==> src/rtl/waiz_bench_harness.sv <==
// Instrumented wrapper around a fixed-point inference core: captures a frame, starts the core,
// measures its latency with a timeout, registers the scores and finds the argmax class.
module waiz_bench_harness #(
    parameter int WIDTH          = 16,
    parameter int NFRAC          = 10,
    parameter int INPUT_SIZE     = 16,
    parameter int OUTPUT_SIZE    = 5,
    parameter int LAT_W          = 16,
    parameter int TIMEOUT_CYCLES = 1000,
    parameter int CNT_W          = 32,
    localparam int IDX_W         = (OUTPUT_SIZE > 1) ? $clog2(OUTPUT_SIZE) : 1
) (
    input  logic                    clk,
    input  logic                    reset,
    input  logic                    input_ready,
    input  logic signed [WIDTH-1:0] input_data [0:INPUT_SIZE-1],
    output logic                    busy,
    output logic                    output_ready,
    output logic signed [WIDTH-1:0] output_data [0:OUTPUT_SIZE-1],
    output logic [IDX_W-1:0]        class_idx,
    output logic [LAT_W-1:0]        latency,
    output logic                    timeout,
    output logic [CNT_W-1:0]        frame_count,
    output logic                    core_input_ready,
    output logic signed [WIDTH-1:0] core_input_data [0:INPUT_SIZE-1],
    input  logic                    core_output_ready,
    input  logic signed [WIDTH-1:0] core_output_data [0:OUTPUT_SIZE-1]
);

    typedef enum logic [2:0] {
        S_IDLE,
        S_ISSUE,
        S_WAIT,
        S_ARGMAX,
        S_DONE
    } state_t;

    if (OUTPUT_SIZE < 1 || TIMEOUT_CYCLES < 1 || NFRAC >= WIDTH ||
        (LAT_W < 31 && TIMEOUT_CYCLES >= (1 << LAT_W))) begin : g_bad_param
        $error("waiz_bench_harness: illegal parameter combination");
    end

    localparam logic [LAT_W-1:0] LAT_MAX   = {LAT_W{1'b1}};
    localparam logic [LAT_W-1:0] LAT_LIMIT = LAT_W'(TIMEOUT_CYCLES);
    localparam logic [IDX_W-1:0] IDX_LAST  = IDX_W'(OUTPUT_SIZE - 1);

    state_t                  state;
    state_t                  state_next;
    logic [LAT_W-1:0]        lat_cnt;
    logic signed [WIDTH-1:0] best;
    logic [IDX_W-1:0]        idx;
    logic [IDX_W-1:0]        arg_i;
    logic                    arg_last;
    logic                    score_gt;
    logic                    lat_expired;

    assign arg_last    = (arg_i == IDX_LAST);
    assign score_gt    = (output_data[arg_i] > best);
    assign lat_expired = (lat_cnt == LAT_LIMIT);

    // State register
    always_ff @(posedge clk) begin
        if (!reset) begin
            state <= S_IDLE;
        end else begin
            state <= state_next;
        end
    end

    // Next-state logic
    always_comb begin
        // NOTE: default assignment first so every path assigns state_next and no latch is inferred.
        state_next = state;
        case (state)
            S_IDLE:   if (input_ready) state_next = S_ISSUE;
            S_ISSUE:  state_next = S_WAIT;
            S_WAIT: begin
                if (core_output_ready) begin
                    state_next = (OUTPUT_SIZE == 1) ? S_DONE : S_ARGMAX;
                end else if (lat_expired) begin
                    state_next = S_IDLE;
                end
            end
            S_ARGMAX: if (arg_last) state_next = S_DONE;
            S_DONE:   state_next = S_IDLE;
            default:  state_next = S_IDLE;
        endcase
    end

    // Output decode
    always_comb begin
        busy             = (state != S_IDLE);
        core_input_ready = (state == S_ISSUE);
        output_ready     = (state == S_DONE);
    end

    // Datapath: frame capture, latency counter, score register and sequential argmax.
    // class_idx and frame_count are loaded on the edge entering DONE so they change
    // in the same cycle that output_ready is high.
    always_ff @(posedge clk) begin
        if (!reset) begin
            // NOTE: the register arrays are reset element by element because their zero value is architecturally visible.
            for (int k = 0; k < INPUT_SIZE; k++) core_input_data[k] <= '0;
            for (int k = 0; k < OUTPUT_SIZE; k++) output_data[k] <= '0;
            lat_cnt     <= '0;
            latency     <= '0;
            best        <= '0;
            idx         <= '0;
            arg_i       <= '0;
            class_idx   <= '0;
            frame_count <= '0;
            timeout     <= 1'b0;
        end else begin
            // NOTE: non-blocking assignments throughout, so every register samples pre-edge values.
            timeout <= 1'b0;
            case (state)
                S_IDLE: begin
                    if (input_ready) begin
                        for (int k = 0; k < INPUT_SIZE; k++) core_input_data[k] <= input_data[k];
                    end
                end
                S_ISSUE: begin
                    lat_cnt <= LAT_W'(1);
                end
                S_WAIT: begin
                    if (core_output_ready) begin
                        for (int k = 0; k < OUTPUT_SIZE; k++) output_data[k] <= core_output_data[k];
                        latency <= lat_cnt;
                        best    <= core_output_data[0];
                        idx     <= '0;
                        arg_i   <= IDX_W'(1);
                        if (OUTPUT_SIZE == 1) begin
                            class_idx   <= '0;
                            frame_count <= frame_count + CNT_W'(1);
                        end
                    end else if (lat_expired) begin
                        timeout <= 1'b1;
                    end else if (lat_cnt != LAT_MAX) begin
                        lat_cnt <= lat_cnt + LAT_W'(1);
                    end
                end
                S_ARGMAX: begin
                    // Strict compare keeps the lower index on ties.
                    if (score_gt) begin
                        best <= output_data[arg_i];
                        idx  <= arg_i;
                    end
                    arg_i <= arg_i + IDX_W'(1);
                    if (arg_last) begin
                        class_idx   <= score_gt ? arg_i : idx;
                        frame_count <= frame_count + CNT_W'(1);
                    end
                end
                default: ;
            endcase
        end
    end

endmodule

==> config.mk <==
export PLATFORM = ihp-sg13g2
export DESIGN_NAME = waiz_bench_harness
export DESIGN_NICKNAME = d
export VERILOG_FILES = /design/src/rtl/waiz_bench_harness.sv
export SDC_FILE = /design/constraint.sdc
export NUM_CORES = 1
export LEC_CHECK = 0
export ABC_AREA = 1
export BUFFER_PORTS_ARGS = -buffer_cell sg13g2_buf_2
export CAP_MARGIN = 40
export CORE_UTILIZATION = 40
export CTS_CLUSTER_DIAMETER = 100
export DETAILED_ROUTE_END_ITERATION = 8
export PLACE_DENSITY = 0.66
export SYNTH_ARGS = -nofsm -noshare
export SYNTH_HDL_FRONTEND = slang
export SYNTH_SLANG_ARGS = --single-unit
==> constraint.sdc <==
create_clock -name clk -period 3.78 [get_ports clk]
set_input_delay 0.189 -clock clk [delete_from_list [all_inputs] [get_ports clk]]
set_output_delay 0.189 -clock clk [all_outputs]
set_load 0.01 [all_outputs]
==> results of run 1 <==
[worst max-delay path: stages, from the launching register on]
cell and delay (ns):
dfrbpq_1 0.23, buf_1 0.16, inv_1 0.14, nor2_1 0.18, buf_1 0.21, a22oi_1 0.10, nand2_1 0.06, a22oi_1 0.11
xnor2_1 0.16, nor2b_1 0.14, nand3_1 0.09, nor4_1 0.17, nor2b_1 0.13, nand3_1 0.07, nand2_1 0.10, buf_1 0.18
buf_1 0.16, nand2_1 0.05, nand2_1 0.05, nor2_1 0.06
[metrics by stage]
stage                     hold WS [ns]  total power, mW
after floorplan                 0.2497            9.156
after global placement          0.2687            10.56
after detailed placement        0.2731            10.63
after CTS                      0.03088            14.55
after global routing           0.03825            15.09
final                           0.1006            14.52
[worst paths after layout]
| kind | startpoint | slack [ns] | to | depth (start not counted) |
|---|---|---|---|---|
| setup / recovery | arg_i[1] | 1.07 | best[2] | 19 |
| hold / removal | input_data[19] | 0.10 | core_input_data[19] | 3 |
| setup reg to reg | arg_i[1] | 1.07 | best[2] | 19 |
| hold reg to reg | lat_cnt[7] | 0.28 | lat_cnt[7] | 1 |
[registers in the layout, indices dropped and copies added (netlist names)]
name and count:
best 16, latency 16, frame_count 32, state 3, lat_cnt 16, idx 3, core_input_data 256, timeout 1
output_data 80, class_idx 3, arg_i 3
[cell type report]
type	count	area [sq um]
Inverter	423	2330
Fill cell	4937	39190
Multi-Input combinational cell	1220	10780
Clock buffer	67	3017
Timing Repair Buffer	939	8150
Clock inverter	1	7.258
Tie cell	429	3114
Sequential cell	429	21020
[power by group]
group | total (mW) | switching (mW) | internal, mW
registers | 7.70 | 0.358 | 7.35
clock network | 3.91 | 1.35 | 2.56
logic | 2.91 | 1.86 | 1.05
total | 14.5 | 3.57 | 11.0
[metal layers]
metal   vias up  share of wire  GRT usage
Metal1     9705              -          -
Metal2     8762           0.50     0.2833
Metal3      508           0.47     0.1985
Metal4        6          0.036   0.004788
Metal5        -         0.0018  0.0004002
[kinds of logic after synthesis]
group,count (synthesis),share of synthesized area
flip-flops,429,0.5933
XOR/XNOR,3,0.001229
buffers and inverters,578,0.1022
AO/OA/AOI/OAI,811,0.2090
other,1,0.0002049
AND/OR/NAND/NOR,406,0.09414
[cell usage after synthesis]
cell type	number
o21ai_1	381
nor2_1	123
buf_1	135
nor4_1	10
nand4_1	9
nand2b_2	3
nand3b_1	1
nand2_1	143
nor3_1	49
buf_2	8
or2_1	2
inv_1	410
a21o_1	3
and2_1	2
tiehi	1
buf_4	5
inv_4	1
inv_2	12
nand3_1	22
nor2b_2	2
buf_8	7
dfrbpq_1	429
nor2_2	3
nor2b_1	14
xnor2_1	3
and3_1	2
a21oi_1	407
nand2_2	10
nor3_2	4
nor4_2	1
a22oi_1	20
nand2b_1	6
==> run metrics, run 1 <==
# Taps 0; share of cells above drive strength 1 0.2380; clock-pin slew on the worst setup and hold paths 0.02 ns; most frequent cells in the layout buf_2 (731), dfrbpq_1 (429), tiehi (429); Metal3 wire length 48760 um; Antenna diodes 0; worst skew pair latency 0.29 ns; clock sink count 429; Critical Path RT 3.94 ns; register area share after synthesis 0.5933; most common cell after layout, fill and taps aside buf_2; hpwl dp 88770 um; Tightest Pin Transition 0.5199 ns; cell taking the most area after synthesis dfrbpq_1; RSZ-0062 raised after global routing no; post-layout utilization of the core 0.5527; Area growth syn-to-layout 36.67%; Final Slew Violations 0; Worst setup SP type flop; Area contributors post-synth dfrbpq_1 (59%), a21oi_1 (10%), o21ai_1 (9.8%); minimum clock period after layout 2.712 ns; Hold Crit Class primary input to flop; setup repair bufs after CTS 0; Via-to-Cell Ratio 5.411; # H-tree levels 3; peak supply drop 8788 uV; GR Overflow Total 0; Starting Density 0.4044; 1st-iter DRT viols 1212; syn avg cell area 15.90 sq um; CTS tree built; fmax 368.7 MHz; CTS Hold Bufs 1; setup TNS 0 ns; Layout Skew 0.009167 ns; io pins 731; vias in the first global route 18890; TritonRoute pass-1 iters 5; Placed Cells 3439; synthesized area 35430 sq um; core area 87600 sq um; power per cell area 299.9 nW/um^2; row count 78; largest net degree at the start of global routing 9; Non-Filler Instances 3508; cts bufs inserted 64; IO Port Bufs 730; clock tree root buffer cell buf_16; final instance area 48420 sq um; Post-route DRC 0; Die Ht 332.6 um; dpl ws 1.154 ns; status finished clean; Leak 2720 nW; first-pass GRT wire length 150500 um; Longest Clk Path Bufs 3; die area 110600 sq um; Metal4 WL 3780 um; CP Capture Type flop; initial antenna violation count 0; GRT Util Overall 0.1197; gpl congestion 0.6947; CP arrival 2.88 ns; flops & latches, synth 429; # setup viols final 0; placed instance area 45380 sq um; Yosys cell types 32; Mapped Cells 2228; critical path start-end classification flop to flop; Final Hold Viols 0; total wire length 104700 um; CP max FO 8; Die Wd 332.6 um; Synth top area share 0.5933; Post-DRT Antenna Nets 0; post-route clock period utilization 0.7176; synthesis warning total 1; max_cap viols 0; post-CTS sizing 0; DR vias 18980; wl on Metal2 51970 um; fin nets 3846; final worst slack 1.068 ns; WL per Instance 29.84 um; Rel. slew slack 0.7927; max-fanout violation count 0
Power figures use the tool's default switching activity.
==> run 2: changes to the inputs <==
PLACE_DENSITY = 0.69   (was 0.66)
clock period = 2.3 ns   (was 3.78 ns; I/O delays follow)
==> run 2 against run 1 <==
Against the previous run: first-iteration DRC count increased by 31%; maximum frequency increased by 23%; critical endpoint is now frame_count[24]; cell count increased by 9.2%; die area unchanged; critical path depth increased by 1; core utilization increased by 5.6 points.
==> run metrics, run 2 (synthesized netlist as in run 1, its figures left out) <==
Metal3 wire length 50910 um; Hold WS 0.04196 ns; Area growth syn-to-layout 50.62%; first-pass GRT wire length 160200 um; Antenna diodes 0; hpwl dp 85720 um; IO Port Bufs 730; Biggest register core_input_data; Non-Filler Instances 3829; Placed Cells 3474; Worst setup SP type flop; most frequent cells in the layout buf_2 (746), tiehi (429), dfrbpq_1 (427); Logic pwr share 0.216; Post-DRT Antenna Nets 0; # Taps 0; status finished clean; Final Slew Violations 0; post-route clock period utilization 0.9568; critical path start-end classification flop to flop; WL per Instance 29.38 um; CP arrival 2.37 ns; total wire length 112500 um; clock sink count 429; Layout Skew 0.006635 ns; GRT Util Overall 0.1277; cts bufs inserted 64; clock-pin slew on the worst setup and hold paths 0.02 ns; top flop regs core_input_data (256), output_data (80), frame_count (32); DR vias 20730; Hold Crit Class primary input to flop; Post-route DRC 0; Top Usage Layer GRT Metal2; initial antenna violation count 0; die area 110600 sq um; 1st-iter DRT viols 1590; Via-to-Cell Ratio 5.415; Die Wd 332.6 um; max-fanout violation count 0; gpl congestion 0.6694; row count 78; P_sw 6.025 mW; fin nets 4166; Starting Density 0.4044; dpl ws 0.02364 ns; filler instances 4374; RSZ-0062 raised after global routing yes; Leak 2563 nW; Rel. slew slack 0.8987; number of flip-flops under the largest register name 256; Clock power frac 0.263; core area 87600 sq um; clock tree root buffer cell buf_16; Switching Share 0.2476; sequential share of power 0.521; io pins 731; vias in the first global route 20330; setup TNS 0 ns; TritonRoute pass-1 iters 7; fmax 454.4 MHz; Metal2 GRT Util 0.3081; Metal4 WL 5594 um; Tightest Pin Transition 0.2541 ns; most common cell after layout, fill and taps aside buf_2; CP max FO 6; Longest Clk Path Bufs 3; wl on Metal2 55350 um; largest net degree at the start of global routing 9; flop-to-flop setup slack 0.1 ns; share of cells above drive strength 1 0.2311; CTS tree built; peak supply drop 9216 uV; internal power 18.31 mW; minimum clock period after layout 2.201 ns; GR Overflow Total 0; Metal4 Usage GRT 0.004252; Final Hold Viols 0; final worst slack 0.09925 ns; max_cap viols 0; power per cell area 456.1 nW/um^2; # H-tree levels 3; Die Ht 332.6 um; # setup viols final 0; worst skew pair latency 0.29 ns; CP Capture Type flop; Metal3 global-route usage 0.2059; Critical Path RT 2.47 ns
[run 2: cell types whose count changed in the layout (fill, tap and decap cells not counted), moves of 3 or more]
cell | previous run | this run
nand2_1 | 143 | 136
nor4_2 | 1 | 4
nor4_1 | 10 | 7
nor2_2 | 3 | 11
nor3_2 | 4 | 8
dlygate4sd3_1 | 1 | 263
nor3_1 | 49 | 45
buf_2 | 731 | 746
buf_1 | 207 | 243
nor2_1 | 123 | 115
buf_8 | 1 | 7
nand2_2 | 10 | 17
[run 2: worst max-delay path, cell delays in order, from the launching register on]
cell,delay (ns)
dfrbpq_2,0.21
nor2_2,0.08
inv_2,0.04
nor2_2,0.11
nand2_2,0.11
nor3_2,0.16
nand2_2,0.08
nor2b_2,0.08
nand2_2,0.08
nor3_2,0.14
nand2_2,0.07
inv_2,0.04
nand2_2,0.05
nor3_2,0.12
nand2_2,0.08
nor4_2,0.18
nand2b_2,0.10
nor2_2,0.12
nand2b_2,0.08
nor2b_1,0.09
nor2_2,0.05
[run 2: cell type report]
class,count,area (sq um),share of cell area
Sequential cell,429,21020,0.3939
Timing Repair Buffer,1259,12970,0.2431
Multi-Input combinational cell,1220,10910,0.2044
Tie cell,429,3114,0.05835
Clock buffer,67,2996,0.05614
Inverter,423,2333,0.04373
Clock inverter,2,16.33,0.0003060
[run 2: routing by layer]
metal,vias up,part of all wire
Metal1,10340,-
Metal2,9552,0.49
Metal3,799,0.45
Metal4,39,0.050
Metal5,-,0.0057
[run 2: per-stage QoR]
stage,cell area [sq um],power [mW],util
after global placement,45690,17.39,0.5216
after CTS,53000,24.14,0.6050
after floorplan,38530,15.05,-
final,53360,24.34,0.6091
after detailed placement,45690,17.46,0.5216
after global routing,53360,25.23,0.6091
[run 2: power by group through the flow]
stage          Combinational, mW  Sequential, mW  Clock (mW)
6_report                    5.25            12.7        6.41
5_1_grt                     5.75            12.8        6.70
4_1_cts                     5.04            12.7        6.44
3_5_place_dp                4.73            12.7           0
3_3_place_gp                4.69            12.7           0
2_1_floorplan               2.23            12.8           0
[run 2: path summary, 6_finish.rpt]
check                                     startpoint                    to  cells past startpoint
worst max-delay path                        arg_i[1]       frame_count[24]                     20
worst min-delay path                 input_data[209]  core_input_data[209]                      3
worst max register to register              arg_i[1]       frame_count[24]                     20
worst min register to register  core_input_data[254]  core_input_data[254]                      2
[run 2: timing repair]
action / 4_1_cts / 5_1_grt
gates resized for setup: 0 / 38
setup buffers: 0 / 23
hold endpoints to repair: 263 / 0
endpoints found under the setup margin: 0 / 32
hold buffers: 263 / 0
